This design was run with a modified .lib file in place of the original IHP SG13G2 PDK's. Gate delays, capacitances and power were changed (see the excerpt below), so these are not the results of the original IHP SG13G2. The PDK's .lef, .gds and wire RC files are unchanged.

<file path="src/rtl/mfa_pkg.sv">
// Shared constants and types for the box-count scheduler: FSM encoding,
// RAM address width derivation and the per-level write boundaries.
package mfa_pkg;

    typedef enum logic [1:0] {
        ST_IDLE = 2'd0,
        ST_RUN  = 2'd1,
        ST_DONE = 2'd2,
        ST_ERR  = 2'd3
    } bc_state_t;

    // RAM address width: the level-0 image (4^box_idx words) plus every
    // coarser level fits in 2*box_idx+1 bits.
    function automatic int f_addr_w(input int box_idx);
        return 2 * box_idx + 1;
    endfunction

    // Cumulative write count after levels 1..k have been produced:
    // sum over j=1..k of 4^(box_idx-j). Level k owns write indices
    // [f_level_bound(k-1), f_level_bound(k)).
    function automatic int f_level_bound(input int box_idx, input int k);
        int acc;
        acc = 0;
        for (int j = 1; j <= k; j++) begin
            acc = acc + (1 << (2 * (box_idx - j)));
        end
        return acc;
    endfunction

    // Total number of square-generator writes in one reduction run.
    function automatic int f_nwr(input int box_idx);
        return f_level_bound(box_idx, box_idx);
    endfunction

endpackage

</file>
<file path="src/rtl/occ_counter.sv">
// Per-level occupied-box counter. Each write index is mapped to its level
// by the cumulative boundaries; a nonzero write bumps that level's count.
// Counts clear on a new run and hold whenever inc is low.
module occ_counter
    import mfa_pkg::*;
#(
    parameter  int BOX_IDX = 3,
    localparam int ADDR_W  = f_addr_w(BOX_IDX)
) (
    input  logic                        CLK,
    input  logic                        RST_N,
    input  logic                        clr,
    input  logic                        inc,
    input  logic                        nz,
    input  logic [ADDR_W-1:0]           idx,
    output logic [BOX_IDX*ADDR_W-1:0]   occ_cnt
);

    logic [BOX_IDX-1:0] below_s;
    logic [BOX_IDX-1:0] hit_s;

    for (genvar g = 0; g < BOX_IDX; g++) begin : g_lvl
        localparam int HI = f_level_bound(BOX_IDX, g + 1);

        logic [ADDR_W-1:0] cnt_r;

        assign below_s[g] = (idx < ADDR_W'(HI));

        if (g == 0) begin : g_first
            assign hit_s[g] = below_s[g];
        end else begin : g_rest
            assign hit_s[g] = below_s[g] & ~below_s[g-1];
        end

        // Level g+1 nonzero-box counter with clear and hold.
        always_ff @(posedge CLK or negedge RST_N) begin
            if (!RST_N) begin
                cnt_r <= '0;
            end else if (clr) begin
                cnt_r <= '0;
            end else if (inc && nz && hit_s[g]) begin
                cnt_r <= cnt_r + ADDR_W'(1);
            end else begin
                cnt_r <= cnt_r;
            end
        end

        assign occ_cnt[g*ADDR_W +: ADDR_W] = cnt_r;
    end

endmodule

</file>
<file path="src/rtl/bc_sched.sv">
// Box-count reduction scheduler. Arbitrates the BC RAM port between the
// host and the external square generator, sequences one reduction run,
// counts occupied boxes per level and guards the run with a watchdog.
module bc_sched
    import mfa_pkg::*;
#(
    parameter  int BOX_IDX  = 3,
    parameter  int DATA_LEN = 8,
    localparam int ADDR_W   = f_addr_w(BOX_IDX),
    localparam int NWR      = f_nwr(BOX_IDX)
) (
    input  logic                        CLK,
    input  logic                        RST_N,
    input  logic                        start,
    output logic                        busy,
    output logic                        done,
    output logic                        err,
    input  logic                        host_req,
    output logic                        host_gnt,
    input  logic                        host_wen,
    input  logic [ADDR_W-1:0]           host_addr,
    input  logic [DATA_LEN-1:0]         host_wdata,
    output logic                        sqg_BC_mode,
    input  logic                        sqg_wen,
    input  logic [DATA_LEN-1:0]         sqg_y,
    input  logic [ADDR_W-1:0]           sqg_rd_addr,
    input  logic [ADDR_W-1:0]           sqg_wr_addr,
    output logic                        ram_wen,
    output logic [ADDR_W-1:0]           ram_wr_addr,
    output logic [ADDR_W-1:0]           ram_rd_addr,
    output logic [DATA_LEN-1:0]         ram_wdata,
    output logic [BOX_IDX*ADDR_W-1:0]   occ_cnt
);

    localparam int WD_W = ADDR_W + 1;

    bc_state_t          state_r;
    bc_state_t          state_nxt_s;
    logic [ADDR_W-1:0]  wr_cnt_r;
    logic [WD_W-1:0]    wdog_r;
    logic               done_r;

    logic               run_s;
    logic               start_acc_s;
    logic               wr_ev_s;
    logic               last_wr_s;
    logic               wdog_full_s;

    assign run_s       = (state_r == ST_RUN);
    assign start_acc_s = start & ~host_req &
                         ((state_r == ST_IDLE) | (state_r == ST_DONE));
    assign wr_ev_s     = run_s & sqg_wen;
    assign last_wr_s   = (wr_cnt_r == ADDR_W'(NWR - 1));
    assign wdog_full_s = &wdog_r;

    assign busy        = run_s;
    assign err         = (state_r == ST_ERR);
    assign done        = done_r;
    assign sqg_BC_mode = ~run_s;
    assign host_gnt    = host_req & ~run_s;

    // State register.
    always_ff @(posedge CLK or negedge RST_N) begin
        if (!RST_N) begin
            state_r <= ST_IDLE;
        end else begin
            state_r <= state_nxt_s;
        end
    end

    // Next-state logic; a final write outranks a simultaneous watchdog expiry.
    always_comb begin
        state_nxt_s = state_r;
        case (state_r)
            ST_IDLE, ST_DONE: begin
                if (start_acc_s) begin
                    state_nxt_s = ST_RUN;
                end else begin
                    state_nxt_s = state_r;
                end
            end
            ST_RUN: begin
                if (sqg_wen && last_wr_s) begin
                    state_nxt_s = ST_DONE;
                end else if (!sqg_wen && wdog_full_s) begin
                    state_nxt_s = ST_ERR;
                end else begin
                    state_nxt_s = ST_RUN;
                end
            end
            ST_ERR: begin
                state_nxt_s = ST_ERR;
            end
            default: begin
                state_nxt_s = ST_IDLE;
            end
        endcase
    end

    // Write counter: index of the next square-generator write in this run.
    always_ff @(posedge CLK or negedge RST_N) begin
        if (!RST_N) begin
            wr_cnt_r <= '0;
        end else if (start_acc_s) begin
            wr_cnt_r <= '0;
        end else if (wr_ev_s) begin
            wr_cnt_r <= wr_cnt_r + ADDR_W'(1);
        end else begin
            wr_cnt_r <= wr_cnt_r;
        end
    end

    // Watchdog: cycles in RUN since the last write (or since run entry).
    always_ff @(posedge CLK or negedge RST_N) begin
        if (!RST_N) begin
            wdog_r <= '0;
        end else if (start_acc_s) begin
            wdog_r <= '0;
        end else if (run_s) begin
            if (sqg_wen) begin
                wdog_r <= '0;
            end else begin
                wdog_r <= wdog_r + WD_W'(1);
            end
        end else begin
            wdog_r <= wdog_r;
        end
    end

    // Completion pulse, high only in the first DONE cycle.
    always_ff @(posedge CLK or negedge RST_N) begin
        if (!RST_N) begin
            done_r <= 1'b0;
        end else begin
            done_r <= wr_ev_s & last_wr_s;
        end
    end

    // RAM port mux: square generator in RUN, host when granted, else idle.
    always_comb begin
        ram_wen     = 1'b0;
        ram_wr_addr = host_addr;
        ram_rd_addr = host_addr;
        ram_wdata   = host_wdata;
        if (run_s) begin
            ram_wen     = sqg_wen;
            ram_wr_addr = sqg_wr_addr;
            ram_rd_addr = sqg_rd_addr;
            ram_wdata   = sqg_y;
        end else if (host_gnt) begin
            ram_wen     = host_wen;
            ram_wr_addr = host_addr;
            ram_rd_addr = host_addr;
            ram_wdata   = host_wdata;
        end else begin
            ram_wen     = 1'b0;
        end
    end

    occ_counter #(
        .BOX_IDX (BOX_IDX)
    ) u_occ (
        .CLK     (CLK),
        .RST_N   (RST_N),
        .clr     (start_acc_s),
        .inc     (wr_ev_s),
        .nz      (sqg_y != '0),
        .idx     (wr_cnt_r),
        .occ_cnt (occ_cnt)
    );

endmodule
</file>
<file path="config.mk">
export PLATFORM = ihp-sg13g2
export DESIGN_NAME = bc_sched
export DESIGN_NICKNAME = d
export VERILOG_FILES = /design/src/rtl/mfa_pkg.sv /design/src/rtl/occ_counter.sv /design/src/rtl/bc_sched.sv
export SDC_FILE = /design/constraint.sdc
export NUM_CORES = 1
export LEC_CHECK = 0
export BUFFER_PORTS_ARGS = -buffer_cell sg13g2_buf_2
export CORE_MARGIN = 20
export CORE_UTILIZATION = 49
export CTS_BUF_LIST = sg13g2_buf_8
export DETAILED_ROUTE_END_ITERATION = 16
export GPL_TIMING_DRIVEN = 0
export HOLD_SLACK_MARGIN = 0.02
export LIB_FILES = /design/modified/sg13g2_stdcell_typ_1p20V_25C.lib
export PLACE_DENSITY = 0.85
export SETUP_SLACK_MARGIN = 0.05
export SLEW_MARGIN = 10
export SYNTH_ARGS = -nofsm -noshare
export SYNTH_HDL_FRONTEND = slang
export SYNTH_HIERARCHICAL = 1
export SYNTH_SLANG_ARGS = --single-unit
export TNS_END_PERCENT = 1
</file>
<file path="constraint.sdc">
create_clock -name CLK -period 2.9 [get_ports CLK]
set_input_delay 0 -clock CLK [delete_from_list [all_inputs] [get_ports CLK]]
set_output_delay 0 -clock CLK [all_outputs]
set_load 0.01 [all_outputs]
</file>
<file path="ihp-sg13g2_excerpts/config.mk">
# Some lines of ihp-sg13g2/config.mk
# The design's config.mk overrides what is set with ?=.
export DONT_USE_CELLS += \
sg13g2_lgcp_1 \
sg13g2_sighold \
sg13g2_slgcp_1 \
sg13g2_dfrbp_2
export CORE_MARGIN ?= 17.5
export PLACE_DENSITY ?= 0.65
export MIN_ROUTING_LAYER    ?= Metal2
export MAX_ROUTING_LAYER    ?= Metal5
</file>
<file path="ihp-sg13g2_excerpts/tech.lef">
# Some lines of ihp-sg13g2/lef/sg13g2_tech.lef
LAYER Metal2
  TYPE ROUTING ;
  DIRECTION VERTICAL ;
  PITCH 0.48 ;
  WIDTH 0.20 ;
END Metal2
LAYER Metal3
  TYPE ROUTING ;
  DIRECTION HORIZONTAL ;
  PITCH 0.42 ;
  WIDTH 0.20 ;
END Metal3
LAYER Metal4
  TYPE ROUTING ;
  DIRECTION VERTICAL ;
  PITCH 0.48 ;
  WIDTH 0.20 ;
END Metal4
LAYER Metal5
  TYPE ROUTING ;
  DIRECTION HORIZONTAL ;
  PITCH 0.42 ;
  WIDTH 0.20 ;
END Metal5
# Some lines of ihp-sg13g2/lef/sg13g2_stdcell.lef
SITE CoreSite
  CLASS CORE ;
  SIZE 0.48 BY 3.78 ;
END CoreSite
</file>
<file path="ihp-sg13g2_excerpts/setRC.tcl">
# Some lines of ihp-sg13g2/setRC.tcl
# kohm/um and pF/um, for estimates until the routed wires are extracted.
set_layer_rc -layer Metal2 -resistance 2.53519E-03 -capacitance 1.69121E-04
set_layer_rc -layer Metal3 -resistance 1.54329E-03 -capacitance 1.82832E-04
set_layer_rc -layer Metal4 -resistance 6.31424E-04 -capacitance 1.66454E-04
set_layer_rc -layer Metal5 -resistance 6.84051E-04 -capacitance 8.57431E-05
set_wire_rc -signal -resistance 2.07259E-03 -capacitance 1.73072E-04
set_wire_rc -clock -resistance 2.48603E-03 -capacitance 1.44812E-04
</file>
<file path="ihp-sg13g2_excerpts/modified/cells.lib">
/* modified .lib: these are not the original PDK's values */
/* An excerpt, not the whole library; the values are the modified ones that the flow read. Cells:
   for some kinds of gate, the type with the most instances after synthesis of run 1. It also covers
   part of the worst setup path after synthesis of run 1. Some of that path's arcs have their delay
   table, with only the index points near the path's slews and loads. Of an arc's conditions, only
   those that set its delay on the path are kept. The other tables are samples, cut to their first
   index points. Everything else is left out. */
/* /design/modified/sg13g2_stdcell_typ_1p20V_25C.lib (modified) */
library (sg13g2_stdcell_typ_1p20V_25C) {
  delay_model : table_lookup;
  capacitive_load_unit (1,pf);
  leakage_power_unit : "1pW";
  time_unit : "1ns";
  voltage_unit : "1V";
  input_threshold_pct_fall : 50;
  input_threshold_pct_rise : 50;
  nom_voltage : 1.2;
  output_threshold_pct_fall : 50;
  output_threshold_pct_rise : 50;
  slew_lower_threshold_pct_fall : 20;
  slew_lower_threshold_pct_rise : 20;
  slew_upper_threshold_pct_fall : 80;
  slew_upper_threshold_pct_rise : 80;
  power_lut_template (POWER_7x7ds1) {
    variable_1 : input_transition_time;
    variable_2 : total_output_net_capacitance;
  }
  lu_table_template (TIMING_DELAY_7x7ds1) {
    variable_1 : input_net_transition;
    variable_2 : total_output_net_capacitance;
  }
  power_lut_template (passive_POWER_7x1ds1) {
    variable_1 : input_transition_time;
  }
  cell (sg13g2_a21oi_1) {
    area : 9.072;
    cell_leakage_power : 69.831;
    pin (Y) {
      direction : "output";
      function : "!((A1*A2)+B1)";
      max_capacitance : 0.3;
      timing () {
        related_pin : "A1";
        timing_sense : negative_unate;
        timing_type : combinational;
        cell_rise (TIMING_DELAY_7x7ds1) {
          index_1 ("0.0186, 0.0966");
          index_2 ("0.001, 0.0234");
          values ( \
            "0.0347135, 0.13224", \
            "0.0537594, 0.15626" \
          );
        }
      }
    }
    pin (A1) {
      direction : "input";
      capacitance : 0.00256183;
    }
    pin (A2) {
      direction : "input";
      capacitance : 0.00259207;
    }
    pin (B1) {
      direction : "input";
      capacitance : 0.00244655;
    }
  }
  cell (sg13g2_and2_1) {
    area : 9.072;
    cell_leakage_power : 103.208;
    pin (X) {
      direction : "output";
      function : "(A*B)";
      max_capacitance : 0.3;
      timing () {
        related_pin : "A";
        timing_sense : positive_unate;
        timing_type : combinational;
        cell_rise (TIMING_DELAY_7x7ds1) {
          index_1 ("0.0186, 0.0966, 0.174");
          index_2 ("0.001, 0.0234");
          values ( \
            "0.0424304, 0.0864525", \
            "0.0630318, 0.107677", \
            "0.076551, 0.121725" \
          );
        }
      }
    }
    pin (A) {
      direction : "input";
      capacitance : 0.00239001;
    }
    pin (B) {
      direction : "input";
      capacitance : 0.00238395;
    }
  }
  cell (sg13g2_buf_1) {
    area : 7.2576;
    cell_leakage_power : 54.0553;
    pin (X) {
      direction : "output";
      function : "A";
      max_capacitance : 0.3;
    }
    pin (A) {
      direction : "input";
      capacitance : 0.002535;
    }
  }
  cell (sg13g2_buf_4) {
    area : 14.5152;
    pin (X) {
      direction : "output";
      function : "A";
      max_capacitance : 1.2;
      timing () {
        related_pin : "A";
        timing_sense : positive_unate;
        timing_type : combinational;
        cell_fall (TIMING_DELAY_7x7ds1) {
          index_1 ("0.0186, 0.0966, 0.174");
          index_2 ("0.001, 0.0936, 0.156");
          values ( \
            "0.0443357, 0.0899187, 0.115062", \
            "0.07089, 0.117189, 0.142444", \
            "0.0884127, 0.136193, 0.161425" \
          );
        }
      }
    }
    pin (A) {
      direction : "input";
      capacitance : 0.00414641;
    }
  }
  cell (sg13g2_dfrbpq_1) {
    area : 48.9888;
    cell_leakage_power : 387.992;
    pin (Q) {
      direction : "output";
      function : "IQ";
      max_capacitance : 0.3;
      timing () {
        related_pin : "CLK";
        timing_sense : non_unate;
        timing_type : rising_edge;
        cell_fall (TIMING_DELAY_7x7ds1) {
          index_1 ("0.0186, 0.0966");
          index_2 ("0.001, 0.0234, 0.039");
          values ( \
            "0.100285, 0.135927, 0.158425", \
            "0.124731, 0.160454, 0.183042" \
          );
        }
      }
    }
    pin (CLK) {
      direction : "input";
      capacitance : 0.00304665;
      internal_power () {
        rise_power (passive_POWER_7x1ds1) {
          index_1 ("0.0186, 0.0966, 0.174");
          values ( \
            "0.0101631, 0.00980766, 0.00983195" \
          );
        }
      }
    }
    pin (D) {
      direction : "input";
      capacitance : 0.00156158;
    }
    pin (RESET_B) {
      direction : "input";
      capacitance : 0.00559533;
    }
    ff (IQ,IQN) {
      clear : "RESET_B'";
      clocked_on : "CLK";
      next_state : "D";
    }
  }
  cell (sg13g2_inv_1) {
    area : 5.4432;
    cell_leakage_power : 59.853;
    pin (Y) {
      direction : "output";
      function : "!(A)";
      max_capacitance : 0.3;
      timing () {
        related_pin : "A";
        timing_sense : negative_unate;
        timing_type : combinational;
        cell_rise (TIMING_DELAY_7x7ds1) {
          index_1 ("0.0186, 0.0966");
          index_2 ("0.001, 0.0234");
          values ( \
            "0.0135727, 0.056032", \
            "0.02629, 0.0840701" \
          );
        }
      }
    }
    pin (A) {
      direction : "input";
      capacitance : 0.00326889;
    }
  }
  cell (sg13g2_mux2_1) {
    area : 18.144;
    cell_leakage_power : 206.925;
    pin (X) {
      direction : "output";
      function : "(!S*A0)+(S*A1)";
      max_capacitance : 0.3;
      timing () {
        related_pin : "S";
        timing_sense : negative_unate;
        timing_type : combinational;
        when : "(A0 * !A1)";
        cell_fall (TIMING_DELAY_7x7ds1) {
          index_1 ("0.0186, 0.0966, 0.174");
          index_2 ("0.001, 0.0234");
          values ( \
            "0.115044, 0.169888", \
            "0.142753, 0.197538", \
            "0.160411, 0.215097" \
          );
        }
      }
      internal_power () {
        related_pin : "S";
        rise_power (POWER_7x7ds1) {
          index_1 ("0.0186, 0.0966, 0.174");
          index_2 ("0.001, 0.0234");
          values ( \
            "0.00707988, 0.00737675", \
            "0.00700864, 0.00729045", \
            "0.0069843, 0.00721089" \
          );
        }
      }
    }
    pin (A0) {
      direction : "input";
      capacitance : 0.00241908;
    }
    pin (A1) {
      direction : "input";
      capacitance : 0.00250961;
    }
    pin (S) {
      direction : "input";
      capacitance : 0.00439377;
    }
  }
  cell (sg13g2_nand2_1) {
    area : 7.2576;
    cell_leakage_power : 64.184;
    pin (Y) {
      direction : "output";
      function : "!(A*B)";
      max_capacitance : 0.3;
      timing () {
        related_pin : "A";
        timing_sense : negative_unate;
        timing_type : combinational;
        cell_fall (TIMING_DELAY_7x7ds1) {
          index_1 ("0.0186, 0.0966, 0.174");
          index_2 ("0.001, 0.0234");
          values ( \
            "0.0292448, 0.120418", \
            "0.0513433, 0.160631", \
            "0.0637995, 0.195162" \
          );
        }
      }
    }
    pin (A) {
      direction : "input";
      capacitance : 0.00317452;
    }
    pin (B) {
      direction : "input";
      capacitance : 0.00327593;
    }
  }
  cell (sg13g2_nor2_1) {
    area : 7.2576;
    cell_leakage_power : 78.7773;
    pin (Y) {
      direction : "output";
      function : "!(A+B)";
      max_capacitance : 0.3;
    }
    pin (A) {
      direction : "input";
      capacitance : 0.00307109;
    }
    pin (B) {
      direction : "input";
      capacitance : 0.00294825;
    }
  }
  cell (sg13g2_nor3_1) {
    area : 9.072;
    pin (Y) {
      direction : "output";
      function : "!(A+B+C)";
      max_capacitance : 0.3;
      timing () {
        related_pin : "B";
        timing_sense : negative_unate;
        timing_type : combinational;
        cell_rise (TIMING_DELAY_7x7ds1) {
          index_1 ("0.0186, 0.0966");
          index_2 ("0.001, 0.0234");
          values ( \
            "0.0677624, 0.256657", \
            "0.0916588, 0.283949" \
          );
        }
      }
    }
    pin (A) {
      direction : "input";
      capacitance : 0.00304109;
    }
    pin (B) {
      direction : "input";
      capacitance : 0.00305248;
    }
    pin (C) {
      direction : "input";
      capacitance : 0.00292775;
    }
  }
  cell (sg13g2_o21ai_1) {
    area : 9.072;
    cell_leakage_power : 68.3856;
    pin (Y) {
      direction : "output";
      function : "!((A1+A2)*B1)";
      max_capacitance : 0.3;
      timing () {
        related_pin : "A1";
        timing_sense : negative_unate;
        timing_type : combinational;
        cell_rise (TIMING_DELAY_7x7ds1) {
          index_1 ("0.0186, 0.0966, 0.174");
          index_2 ("0.001, 0.0234, 0.039");
          values ( \
            "0.0675099, 0.225863, 0.334294", \
            "0.0963018, 0.258592, 0.367309", \
            "0.115023, 0.286603, 0.395717" \
          );
        }
      }
      internal_power () {
        related_pin : "B1";
        rise_power (POWER_7x7ds1) {
          index_1 ("0.0186, 0.0966, 0.174");
          index_2 ("0.001, 0.0234, 0.039");
          values ( \
            "0.00155353, 0.00202463, 0.00201764", \
            "0.00141284, 0.00180812, 0.00184387", \
            "0.00154886, 0.00167542, 0.0018005" \
          );
        }
      }
    }
    pin (A1) {
      direction : "input";
      capacitance : 0.00269724;
    }
    pin (A2) {
      direction : "input";
      capacitance : 0.00267248;
    }
    pin (B1) {
      direction : "input";
      capacitance : 0.0025677;
    }
  }
  cell (sg13g2_or3_1) {
    area : 12.7008;
    cell_leakage_power : 89.0038;
    pin (X) {
      direction : "output";
      function : "(A+B+C)";
      max_capacitance : 0.3;
    }
    pin (A) {
      direction : "input";
      capacitance : 0.00308713;
    }
    pin (B) {
      direction : "input";
      capacitance : 0.00300788;
    }
    pin (C) {
      direction : "input";
      capacitance : 0.00285967;
    }
  }
  cell (sg13g2_or4_2) {
    area : 16.3296;
    pin (X) {
      direction : "output";
      function : "(A+B+C+D)";
      max_capacitance : 0.6;
      timing () {
        related_pin : "C";
        timing_sense : positive_unate;
        timing_type : combinational;
        cell_fall (TIMING_DELAY_7x7ds1) {
          index_1 ("0.0966, 0.174");
          index_2 ("0.001, 0.0468");
          values ( \
            "0.156779, 0.226373", \
            "0.172263, 0.242046" \
          );
        }
      }
    }
    pin (A) {
      direction : "input";
      capacitance : 0.00305582;
    }
    pin (B) {
      direction : "input";
      capacitance : 0.0029692;
    }
    pin (C) {
      direction : "input";
      capacitance : 0.00293156;
    }
    pin (D) {
      direction : "input";
      capacitance : 0.00282989;
    }
  }
  cell (sg13g2_xnor2_1) {
    area : 14.5152;
    cell_leakage_power : 99.3312;
    pin (Y) {
      direction : "output";
      function : "!(A^B)";
      max_capacitance : 0.3;
      timing () {
        related_pin : "A";
        timing_sense : non_unate;
        timing_type : combinational;
        cell_rise (TIMING_DELAY_7x7ds1) {
          index_1 ("0.0186, 0.0966");
          index_2 ("0.001, 0.0234");
          values ( \
            "0.0647314, 0.221834", \
            "0.097506, 0.260114" \
          );
        }
      }
    }
    pin (A) {
      direction : "input";
      capacitance : 0.00680237;
    }
    pin (B) {
      direction : "input";
      capacitance : 0.00615686;
    }
  }
}
</file>
Results with the modified .lib:
# Yosys cells after proc, flatten, opt, wreduce, memory -nomap -nowiden
# Index checks and enable logic that the tools add are counted.
# totals
elab_cells,68
output_inout_bits,49
ff_bits,39
input_bits,43
# op_classes
n_reduce_logical,16
muxes,20
n_bitwise,12
magnitude_cmp,3
n_eq_ne,5
addsub,5
# op_table
operator,n
2-to-1 mux 7 bit,10
2-to-1 mux 8 bit,4
adder 7 x 1 -> 7 bit (second input constant),4
< comparator 7 x 5 -> 1 bit (second input constant),3
nonzero test 2 bit,5
adder 8 x 1 -> 8 bit (second input constant),1
AND reduction 8 bit,1
nonzero test 8 bit,1
AND 1 bit,7
equality test 7 x 5 -> 1 bit (second input constant),1
logical AND 1 bit,6
2-to-1 mux 2 bit,3
one-hot mux 2 bit (3 select lines),1
equality test 2 bit (second input constant),2
NOT 1 bit,4
equality test 2 x 1 -> 1 bit (second input constant),1
logical NOT 2 bit,1
2-to-1 mux 1 bit,2
!= test 2 bit (second input constant),1
OR reduction 2 bit,1
logical NOT 1 bit,1
OR 1 bit,1

# Longest topological paths before layout
# Gate-level depths: netlist of run 1.
# depth
word_depth,6
depth_mapped,8
ltp_nobuf,6

# Hierarchy
# The synthesis of run 1 kept the hierarchy.
# modules_own_cells
mod,instances,cells_per_inst,seq_area_each_um2,area_each_um2
bc_sched,1,138,881.8,2202.5
occ_counter,1,122,1028.8,2050.3

# Worst setup path before layout of run 1
# OpenSTA, ideal clock, no wires.
# synth_path
path_kind,register -> register
start,reg state_r[1]
end,reg u_occ.g_lvl[0].cnt_r[6]
required_ps,2822
stages_incl_launch_ff,8
period_less_slack_ps,940
path_slack_ps,1960
arrival_ps,862
n_path_buf,1
setup_ps,78
path_cell_list,dfrbpq_1 -> nand3b_1 -> buf_4 -> inv_1 -> nand2_1 -> or4_2 -> nor3_1 -> mux2_1
# synth_via
elab_chain_len,5
elab_cells_between_ends,10
classes_between,eq/ne: 2; mux: 1; bitwise: 3; reduce/logical: 4
# synth_rtl
element,line,text
start: declaration,bc_sched.sv:37,bc_state_t state_r;
start signal: assignment,bc_sched.sv:67,state_r <= state_nxt_s;
equality test 2 x 1 -> 1 bit,bc_sched.sv:49,assign run_s = (state_r == ST_RUN);
AND 1 bit,bc_sched.sv:52,assign wr_ev_s = run_s & sqg_wen;
named net wr_ev_s,bc_sched.sv:45,logic wr_ev_s;
logical AND 1 bit (2 in series),occ_counter.sv:41,end else if (inc && nz && hit_s[g]) begin
nonzero test 2 bit (no source line),n/a,
end signal: assignment,occ_counter.sv:42,cnt_r <= cnt_r + ADDR_W'(1);
end signal: assignment,occ_counter.sv:44,cnt_r <= cnt_r;
end: declaration,occ_counter.sv:25,logic [ADDR_W-1:0] cnt_r;
# The timed path passes the listed nets, and every way through them passes these cells.
# A chain may end at the register's enable or synchronous reset.

# Worst setup path after layout of run 1
# layout_path
start,reg state_r[1]
end,reg u_occ.g_lvl[1].cnt_r[0]
# layout_via
elab_chain_len,5
elab_cells_between_ends,10
classes_between,eq/ne: 2; mux: 1; bitwise: 3; reduce/logical: 4
# layout_rtl
element,line
equality test 2 x 1 -> 1 bit,bc_sched.sv:49
AND 1 bit,bc_sched.sv:52
named net wr_ev_s,bc_sched.sv:45
logical AND 1 bit (2 in series),occ_counter.sv:41
nonzero test 2 bit (no source line),n/a
end signal: assignment,occ_counter.sv:42
end signal: assignment,occ_counter.sv:44
end: declaration,occ_counter.sv:25
# The timed path passes the listed nets, and every way through them passes these cells.

# Use of the excerpt's cells after synthesis of run 1
# synth_cell_usage
lib_cell,n,total_area_um2
dfrbpq_1,39,1910.6
mux2_1,25,453.6
o21ai_1,24,217.7
nor2_1,21,152.4
a21oi_1,18,163.3
inv_1,16,87.1
nand2_1,15,108.9
xnor2_1,8,116.1
or3_1,8,101.6
nor3_1,8,72.6
and2_1,7,63.5
buf_1,6,43.5
buf_4,3,43.5
or4_2,1,16.3
types not in the excerpt (18),61,702.0
total,260,4252.8

# Worst setup path after synthesis of run 1, arc by arc
# OpenSTA, ideal clock, no wires.
# synth_path_start
path_kind,register -> register
launch_clock_arrival_ns,0.0000
# synth_arcs
lib_cell,arc,edge_in_out,input_slew_ns,load_cap_pF,cell_delay_ns,out_arrival_ns
dfrbpq_1,CLK -> Q,rise -> fall,0.0000,0.0266,0.1346,0.1346
nand3b_1,A_N -> Y,fall -> fall,0.0573,0.0040,0.1068,0.2414
buf_4,A -> X,fall -> fall,0.0609,0.0244,0.0703,0.3118
inv_1,A -> Y,fall -> rise,0.0246,0.0103,0.0326,0.3444
nand2_1,A -> Y,rise -> fall,0.0332,0.0172,0.1017,0.4460
or4_2,C -> X,fall -> fall,0.1047,0.0082,0.1694,0.6154
nor3_1,B -> Y,fall -> rise,0.0402,0.0044,0.1035,0.7189
mux2_1,S -> X,rise -> fall,0.0944,0.0016,0.1434,0.8622
# synth_path_end
arrival_ns,0.8622
required_ns,2.8220
path_slack_ns,1.9598

Results with the modified .lib:
==> results of run 1 <==
## registers in the layout, indices dropped and copies added, names as in the netlist
register and cells:
u_occ/g_lvl.cnt_r 21, state_r 2, wr_cnt_r 7, wdog_r 8
done 1
## cell families after synthesis
| logic type | synth area share, % |
|---|---|
| AOI/OAI and AO/OA | 11.4 |
| DFF | 44.9 |
| buffers and inverters | 4.52 |
| and+or+nand+nor | 25.0 |
| xor gates and xnor gates | 3.41 |
| muxes | 10.7 |
## power by group through the flow
stage          sequential, uW  clock [uW]  combinational, uW
2_1_floorplan             954           0                417
3_3_place_gp              962           0                653
3_5_place_dp              964           0                701
4_1_cts                   959         379                706
5_1_grt                   974         398                764
6_report                  959         373                703
## cell usage after synthesis
cell	count	area share (%)
or3_1	8	2.4
buf_2	2	0.43
and2_1	7	1.5
nor2b_2	1	0.30
nand4_1	9	2.3
a21oi_1	18	3.8
dfrbpq_1	39	45
nor4_2	2	1.0
buf_4	3	1.0
a21o_1	4	1.2
nand2_1	15	2.6
xor2_1	2	0.68
o21ai_1	24	5.1
nand3b_1	3	0.90
nor3_2	1	0.38
nand3_1	9	1.9
nor4_1	6	1.5
nor3_1	8	1.7
or4_1	2	0.68
nor2_1	21	3.6
nor2_2	1	0.26
nor2b_1	7	1.5
buf_1	6	1.0
or4_2	1	0.38
a22oi_1	5	1.3
or2_1	1	0.21
and3_1	3	0.90
mux2_1	25	11
or3_2	2	0.68
inv_1	16	2.0
and4_1	1	0.34
xnor2_1	8	2.7
## routing by layer
layer | vias to the layer above | GRT usage (%) | wire length (um)
Metal5 | - | 0 | 0
Metal4 | 0 | 0 | 402
Metal1 | 1199 | - | -
Metal3 | 72 | 11.7 | 4250
Metal2 | 1049 | 19.8 | 5210
## layout make-up
cell class / count / area [sq um] / area share [%]
clock inverters: 1 / 5.44 / 0.100
repair buffers: 109 / 956 / 17.6
clock buffers: 9 / 212 / 3.91
plain buffers: 11 / 105 / 1.94
inverters: 16 / 87.1 / 1.60
multi-input cells: 194 / 2150 / 39.6
flip-flops and latches: 39 / 1910 / 35.2
## how the worst max path moves through the flow
| stage | startpoint | end | depth (start not counted) |
|---|---|---|---|
| floorplan | state_r[1]$_DFFE_PN0P_ | u_occ/g_lvl[0].cnt_r[6]$_DFFE_PN0P_ | 7 |
| global placement | state_r[1]$_DFFE_PN0P_ | u_occ/g_lvl[0].cnt_r[6]$_DFFE_PN0P_ | 7 |
| detailed placement | state_r[1]$_DFFE_PN0P_ | u_occ/g_lvl[2].cnt_r[0]$_DFFE_PN0P_ | 10 |
| CTS | state_r[1]$_DFFE_PN0P_ | u_occ/g_lvl[2].cnt_r[0]$_DFFE_PN0P_ | 10 |
| global route | state_r[1]$_DFFE_PN0P_ | u_occ/g_lvl[2].cnt_r[0]$_DFFE_PN0P_ | 10 |
| finish | state_r[1]$_DFFE_PN0P_ | u_occ/g_lvl[1].cnt_r[0]$_DFFE_PN0P_ | 10 |
## critical path: stages (launching register included)
cell      delay [ns]
dfrbpq_1        0.11
buf_1           0.10
nand3b_1        0.13
buf_4           0.08
inv_1           0.05
and2_1          0.08
nand3_1         0.19
buf_4           0.10
buf_1           0.09
o21ai_1         0.13
a21oi_1         0.06
## stage by stage
step / area, sq um / utilization, % / instances / total power (uW)
3_3_place_gp: 5080 / 63.1 / 351 / 1610
5_1_grt: 5430 / 67.4 / 379 / 2140
3_5_place_dp: 5210 / 64.7 / 369 / 1660
4_1_cts: 5430 / 67.4 / 379 / 2040
6_report: 5430 / 67.4 / 379 / 2040
2_1_floorplan: 4250 / - / 260 / 1370
==> impl_metrics.py, run 1 <==
metrics = {
    "clocking": {
        "postCtsHoldBufs": 0,
        "cts_root_buf": "buf_8",
        "clock-sinks": 39,
        "clock_latency_ns": 0.12,
        "cts_made_buffers": 9,
        "cts_resized": 0,
        "clk_pin_slew_ns": 0.02,
        "cts_setup_buffers": 0,
        "tritoncts": "built",
        "cts_htree_levels": 3,
        "clk_path_buf_depth": 2,
    },
    "cells_and_area": {
        "fill_cells": 397,
        "drive_above_1_share_pct": 29.8,
        "antennaDiodeCount": 0,
        "layout_commonest_cell": "buf_2",
        "final_nets": 423,
        "layout_common_cells": "buf_2 (93), dfrbpq_1 (39), mux2_1 (25)",
        "syn_to_final_growth_pct": 27.6,
    },
    "detailed_routing": {
        "ant_nets": 0,
        "dr.pass1.iters": 4,
        "wl_per_cell_um": 26.0,
        "drt_iter0_drc": 131,
        "vias": 2320,
        "viasPerCell": 6.12,
        "routed_wl_mm": 9.87,
        "drcViolationCount": 0,
    },
    "power_and_ir_drop": {
        "pwr-share-seq_pct": 47.1,
        "p_sw_uw": 617,
        "p_leak_uw": 0.161,
        "p_int_uw": 1420,
        "p_clk_share_pct": 18.3,
        "p_sw_share_pct": 30.3,
        "combPwrFrac_pct": 34.6,
        "power_density_nw_per_um2": 375,
        "peakVddDrop_v": 0.00339,
    },
    "global_routing": {
        "grt_overflow": 0,
        "groute.usage.overall_pct": 7.62,
        "grt_start_max_net_pins": 9,
        "antenna_found_initial": 0,
        "grt_pass1_vias": 2345,
        "grt_pass1_wl_mm": 15.0,
    },
    "worst_setup_path": {
        "timing.rr.start": "state_r[1]$_DFFE_PN0P_",
        "crit_type": "reg -> reg",
        "cp_max_fo": 8,
        "reg2regPathDepth": 10,
        "cp.arrival_ns": 1.23,
        "critPathCaptureType": "register",
        "startpoint_type": "register",
        "ff2ff_setup_slack_ns": 1.70,
        "reg2reg_to": "u_occ/g_lvl[1].cnt_r[0]$_DFFE_PN0P_",
        "cp.required_ns": 2.94,
    },
    "sta": {
        "drv_fanout": 0,
        "fin_ws_ns": 1.70,
        "skew_ns": 0.00178,
        "rsz0062_at_grt": "false",
        "layout_min_cycle_time_ns": 1.20,
        "max_freq_mhz": 836,
        "worstMarginPinSlew_ns": 0.235,
        "period_share_pct": 41.2,
        "setup_tns_ns": 0,
        "slew_headroom_pct": 90.6,
        "finalSetupViolCount": 0,
        "fin_worst_hold_slack_ns": 0.107,
        "drv_slew": 0,
        "hold_viol": 0,
    },
    "hold_path": {
        "hold_start": "sqg_wen",
        "hold_class": "in -> reg",
        "hold_path_depth": 4,
        "hold_end": "wdog_r[6]$_DFFE_PN0P_",
    },
    "floorplan": {
        "rows": 23,
        "die_w_um": 133,
        "die-area_sq_um": 17700,
        "nWellTaps": 0,
        "core-area_sq_um": 8050,
        "die_y_um": 133,
        "ios": 92,
        "start_util_pct": 52.8,
    },
    "synthesis": {
        "ys_seq_area_share_pct": 44.9,
        "syn_area_sq_um": 4250,
        "ys_ff_latch": 39,
        "yosysUniqueCellTypes": 32,
        "synth.avg_cell_area_sq_um": 16.4,
        "synth_nets": 303,
        "yosys_warnings": 4,
        "syn_inst": 260,
    },
    "placement": {
        "portBuffers": 91,
        "place_hpwl_mm": 8.02,
        "dp_slack_ns": 1.73,
        "globalplace.congestion": 0.617,
    },
    "run": {
        "maxCapViolCount": 0,
    },
    "status": {
        "outcome": "finished clean",
    },
}
Note: power is estimated with default switching activity, not from simulation.
==> inputs of run 2 (changes only) <==
CORE_UTILIZATION = 47   (was 49)
PLACE_DENSITY = 0.86   (was 0.85)
clock period = 1.1 ns   (was 2.9 ns; I/O delays follow)
Results with the modified .lib:
==> impl_metrics.py, run 2 (synthesis gave the netlist of run 1 again) <==
metrics = {
    "status": {
        "outcome": "finished clean",
    },
    "cells_and_area": {
        "top_register": "u_occ/g_lvl.cnt_r",
        "regArea_sq_um": 1910,
        "layout_commonest_cell": "buf_2",
        "drive_above_1_share_pct": 31.9,
        "syn_to_final_growth_pct": 28.9,
        "layout_common_cells": "buf_2 (95), dfrbpq_1 (39), mux2_1 (25)",
        "antennaDiodeCount": 0,
        "multi_input_area_sq_um": 2160,
        "fill_cells": 432,
        "finalInstanceArea_sq_um": 5480,
        "largest_register_ffs": 21,
        "final_nets": 426,
        "reg.largest.list": "u_occ/g_lvl.cnt_r (21), wdog_r (8), wr_cnt_r (7)",
        "instances_no_fill": 382,
    },
    "power_and_ir_drop": {
        "peakVddDrop_v": 0.00767,
        "p_leak_uw": 0.187,
        "power.total_uw": 5410,
        "pwr-share-seq_pct": 46.8,
        "p_clk_share_pct": 18.2,
        "p_int_uw": 3770,
        "p_sw_uw": 1640,
        "combPwrFrac_pct": 35.0,
        "p_sw_share_pct": 30.3,
        "power_density_nw_per_um2": 987,
    },
    "detailed_routing": {
        "routed_wl_mm": 9.89,
        "vias": 2296,
        "wl_per_cell_um": 25.9,
        "viasPerCell": 6.01,
        "drt_iter0_drc": 227,
        "drcViolationCount": 0,
        "dr.pass1.iters": 4,
        "ant_nets": 0,
    },
    "global_routing": {
        "grt_pass1_wl_mm": 15.2,
        "grt_overflow": 0,
        "grt_start_max_net_pins": 9,
        "antenna_found_initial": 0,
        "grt_pass1_vias": 2250,
        "groute.usage.overall_pct": 7.59,
    },
    "clocking": {
        "clk_path_buf_depth": 2,
        "clock-sinks": 39,
        "tritoncts": "built",
        "cts_root_buf": "buf_8",
        "cts_htree_levels": 3,
        "postCtsHoldBufs": 0,
        "clock_latency_ns": 0.12,
        "clk_pin_slew_ns": 0.02,
        "cts_made_buffers": 9,
    },
    "sta": {
        "layout_min_cycle_time_ns": 1.02,
        "hold_viol": 0,
        "slew_headroom_pct": 91.4,
        "setup_tns_ns": 0,
        "period_share_pct": 92.9,
        "max_freq_mhz": 979,
        "fin_ws_ns": 0.0784,
        "worstMarginPinSlew_ns": 0.216,
        "skew_ns": 0.00189,
        "drv_fanout": 0,
        "rsz0062_at_grt": "true",
        "drv_slew": 0,
        "finalSetupViolCount": 0,
    },
    "placement": {
        "place_hpwl_mm": 7.95,
        "globalplace.congestion": 0.640,
        "dpl_cell_area_sq_um": 5210,
        "dp_slack_ns": -0.0884,
        "portBuffers": 91,
        "placed_cells": 369,
    },
    "worst_setup_path": {
        "cp.arrival_ns": 1.06,
        "startpoint_type": "register",
        "critPathCaptureType": "register",
        "crit_path_top_delay_cell": "mux2_1",
        "worstPathCellList": "buf_4 -> nand3b_1 -> buf_4 -> inv_2 -> and2_2 -> nand4_1 -> buf_4 -> buf_4 -> nor3_2 -> mux2_1",
        "cp.required_ns": 1.14,
        "worst_path_largest_cell_delay_ns": 0.15,
        "cp_max_fo": 8,
        "cp.buffers_inverters": 5,
        "cpMostUsedCell": "buf_4",
        "crit_type": "reg -> reg",
        "crit_family": "simple AND/OR/NAND/NOR gates",
    },
    "floorplan": {
        "start_util_pct": 49.6,
        "rows": 24,
        "die-area_sq_um": 18300,
        "core-area_sq_um": 8580,
        "nWellTaps": 0,
        "die_w_um": 135,
        "die_y_um": 135,
        "ios": 92,
    },
    "hold_path": {
        "hold_class": "in -> async",
    },
    "run": {
        "maxCapViolCount": 0,
    },
}
-- run 2: changes by cell type in the layout (fill, tap and decap cells not counted), moves of 2 or more --
cell	delta
buf_2	+2
nand2_1	-2
nand2_2	+2
buf_4	+2
-- run 2: metrics by stage --
step | utilization (%) | hold slack, ns
after floorplan | - | 0.0490
after global placement | 59.2 | 0.142
after detailed placement | 60.7 | 0.145
after CTS | 63.8 | 0.0747
after global routing | 63.9 | 0.0803
final | 63.9 | 0.0761
-- run 2: power by group through the flow --
stage / registers, uW / clock network (uW) / logic, uW
5_1_grt: 2560 / 1050 / 2070
3_3_place_gp: 2540 / 0 / 1720
6_report: 2530 / 982 / 1890
2_1_floorplan: 2520 / 0 / 1100
3_5_place_dp: 2530 / 0 / 1850
4_1_cts: 2530 / 994 / 1900
-- run 2: final cells by class --
| class | count | area share [%] |
|---|---|---|
| sequential | 39 | 34.9 |
| clock buffer | 9 | 3.87 |
| clock inverter | 1 | 0.0993 |
| timing repair buffer | 112 | 18.2 |
| buffer | 11 | 1.92 |
| multi-input combinational | 194 | 39.5 |
| inverter | 16 | 1.62 |
-- run 2: final timing paths --
check / startpoint / end / slack (ns) / cells after the start
min reg2reg: wdog_r[6]$_DFFE_PN0P_ / wdog_r[6]$_DFFE_PN0P_ / 0.22 / 2
min: RST_N / wr_cnt_r[6]$_DFFE_PN0P_ / 0.08 / 2
max: state_r[1]$_DFFE_PN0P_ / u_occ/g_lvl[1].cnt_r[6]$_DFFE_PN0P_ / 0.08 / 10
min in group CLK: sqg_wen / wdog_r[6]$_DFFE_PN0P_ / 0.12 / 4
max in group asynchronous: RST_N / u_occ/g_lvl[2].cnt_r[3]$_DFFE_PN0P_ / 0.70 / 4
max reg2reg: state_r[1]$_DFFE_PN0P_ / u_occ/g_lvl[1].cnt_r[6]$_DFFE_PN0P_ / 0.08 / 10
-- run 2: timing repair --
item                                    4_1_cts  5_1_grt
setup buffers                                 3        0
endpoints found under the setup margin       27       20
gates resized for setup                       7        4
pin swaps                                     1        0
-- run 2: per-layer routing --
metal / share of wire [%] / vias to the layer above / track usage (%) / wire length, um
Metal4: 4.7 / 0 / 0 / 464
Metal3: 47 / 83 / 12.0 / 4600
Metal5: 0 / - / 0 / 0
Metal2: 49 / 1010 / 19.2 / 4830
Metal1: - / 1203 / - / -
==> inputs of run 3 (changes only) <==
--- a/config.mk
+++ b/config.mk
@@ -13,3 +13,2 @@
 export GPL_TIMING_DRIVEN = 0
-export HOLD_SLACK_MARGIN = 0.02
 export LIB_FILES = /design/modified/sg13g2_stdcell_typ_1p20V_25C.lib
==> constraint.sdc (replaced) <==
create_clock -name CLK -period 1.1 [get_ports CLK]
set_input_delay 0.22 -clock CLK [delete_from_list [all_inputs] [get_ports CLK]]
set_output_delay 0.22 -clock CLK [all_outputs]
set_load 0.01 [all_outputs]
Results with the modified .lib:
==> impl_metrics.py, run 3 (synthesis gave the netlist of run 1 again) <==
metrics = {
    "global_routing": {
        "grt_start_max_net_pins": 9,
        "antenna_found_initial": 0,
        "grt_pass1_vias": 2255,
        "groute.usage.overall_pct": 7.61,
        "grt_overflow": 0,
        "grt_pass1_wl_mm": 15.2,
    },
    "worst_setup_path": {
        "crit_path_top_delay_cell": "mux2_1",
        "startpoint_type": "register",
        "worst_path_largest_cell_delay_ns": 0.13,
        "cpMostUsedCell": "buf_2",
        "critPathCaptureType": "output port",
        "cp.required_ns": 0.88,
        "cp.arrival_ns": 0.82,
        "worstPathCellList": "buf_4 -> nor2b_2 -> inv_1 -> buf_2 -> buf_8 -> buf_2 -> buf_8 -> mux2_1 -> buf_2",
        "cp_max_fo": 8,
        "crit_type": "reg -> out",
    },
    "cells_and_area": {
        "syn_to_final_growth_pct": 29.9,
        "largest_register_ffs": 21,
        "reg.largest.list": "u_occ/g_lvl.cnt_r (21), wdog_r (8), wr_cnt_r (7)",
        "instances_no_fill": 383,
        "antennaDiodeCount": 0,
        "final_nets": 427,
        "fill_cells": 429,
        "top_register": "u_occ/g_lvl.cnt_r",
        "layout_common_cells": "buf_2 (95), dfrbpq_1 (38), mux2_1 (25)",
        "drive_above_1_share_pct": 32.9,
        "layout_commonest_cell": "buf_2",
    },
    "floorplan": {
        "ios": 92,
        "die_y_um": 135,
        "die_w_um": 135,
        "rows": 24,
        "core-area_sq_um": 8580,
        "die-area_sq_um": 18300,
        "nWellTaps": 0,
        "start_util_pct": 49.6,
    },
    "clocking": {
        "clock-sinks": 39,
        "clock_latency_ns": 0.12,
        "clk_pin_slew_ns": 0.02,
        "cts_made_buffers": 9,
        "clk_path_buf_depth": 2,
        "tritoncts": "built",
        "postCtsHoldBufs": 0,
        "cts_htree_levels": 3,
        "cts_root_buf": "buf_8",
    },
    "detailed_routing": {
        "routed_wl_mm": 9.94,
        "dr.pass1.iters": 4,
        "vias": 2330,
        "drcViolationCount": 0,
        "viasPerCell": 6.08,
        "ant_nets": 0,
        "drt_iter0_drc": 223,
        "wl_per_cell_um": 26.0,
    },
    "sta": {
        "period_share_pct": 94.7,
        "drv_slew": 0,
        "finalSetupViolCount": 0,
        "rsz0062_at_grt": "true",
        "layout_min_cycle_time_ns": 1.04,
        "fin_ws_ns": 0.0580,
        "max_freq_mhz": 960,
        "skew_ns": 0.00184,
        "slew_headroom_pct": 91.4,
        "setup_tns_ns": 0,
        "drv_fanout": 0,
        "hold_viol": 0,
        "worstMarginPinSlew_ns": 0.216,
    },
    "hold_path": {
        "hold_class": "reg -> reg",
    },
    "placement": {
        "place_hpwl_mm": 7.95,
        "dp_slack_ns": -0.128,
        "placed_cells": 369,
        "globalplace.congestion": 0.640,
        "portBuffers": 91,
    },
    "power_and_ir_drop": {
        "peakVddDrop_v": 0.00762,
        "p_leak_uw": 0.185,
        "power_density_nw_per_um2": 994,
    },
    "run": {
        "maxCapViolCount": 0,
    },
    "status": {
        "outcome": "finished clean",
    },
}
-- run 3: power breakdown --
group	total [uW]	switching, uW	internal [uW]
sequential	2540	302	2240
clock	977	377	599
combinational	1980	974	1000
-- run 3: cell type report --
type	instances	area (sq um)	share of cell area, %
Clock inverter	1	5.44	0.0985
Buffer	11	105	1.90
Clock buffer	9	212	3.84
Sequential cell	39	1910	34.6
Inverter	16	88.9	1.61
Timing Repair Buffer	113	1040	18.7
Multi-Input combinational cell	194	2170	39.2
-- run 3: routing by layer --
layer	track usage [%]	up-vias	wire length, um
Metal3	12.0	88	4620
Metal2	19.3	1038	4800
Metal1	-	1204	-
Metal5	0	-	0
Metal4	0	0	526
-- run 3: metrics by stage --
stage / power [uW] / hold slack (ns) / instance area, sq um / util, %
after floorplan: 3620 / 0.200 / 4250 / -
after global placement: 4260 / 0.207 / 5080 / 59.2
after detailed placement: 4380 / 0.219 / 5210 / 60.7
after CTS: 5510 / 0.221 / 5510 / 64.2
after global routing: 5760 / 0.231 / 5530 / 64.4
final: 5490 / 0.221 / 5530 / 64.4
-- run 3: worst max-delay path: cells and delay by family (launching register included) --
| kind | cells | cell delay (ns) |
|---|---|---|
| buffers and inverters | 7 | 0.41 |
| multiplexers | 1 | 0.13 |
| flip-flops | 1 | 0.12 |
| AND/OR/NAND/NOR | 1 | 0.04 |
-- run 3: what timing repair did --
item	in CTS	in global routing
setup endpoints to repair	42	27
pin swaps	1	0
resized for setup	16	3
setup buffers	3	1
-- run 3: final timing paths --
kind,start,endpoint,slack (ns),cells past startpoint
worst max-delay path,state_r[1]$_DFFE_PN0P_,ram_rd_addr[4],0.06,9
worst min-delay path,wdog_r[6]$_DFFE_PN0P_,wdog_r[6]$_DFFE_PN0P_,0.22,2
worst max register to register,state_r[1]$_DFFE_PN0P_,u_occ/g_lvl[1].cnt_r[6]$_DFFE_PN0P_,0.06,10
worst min register to register,wdog_r[6]$_DFFE_PN0P_,wdog_r[6]$_DFFE_PN0P_,0.22,2
max in group asynchronous,RST_N,u_occ/g_lvl[2].cnt_r[3]$_DFFE_PN0P_,0.49,4
min in group asynchronous,RST_N,wr_cnt_r[6]$_DFFE_PN0P_,0.29,2
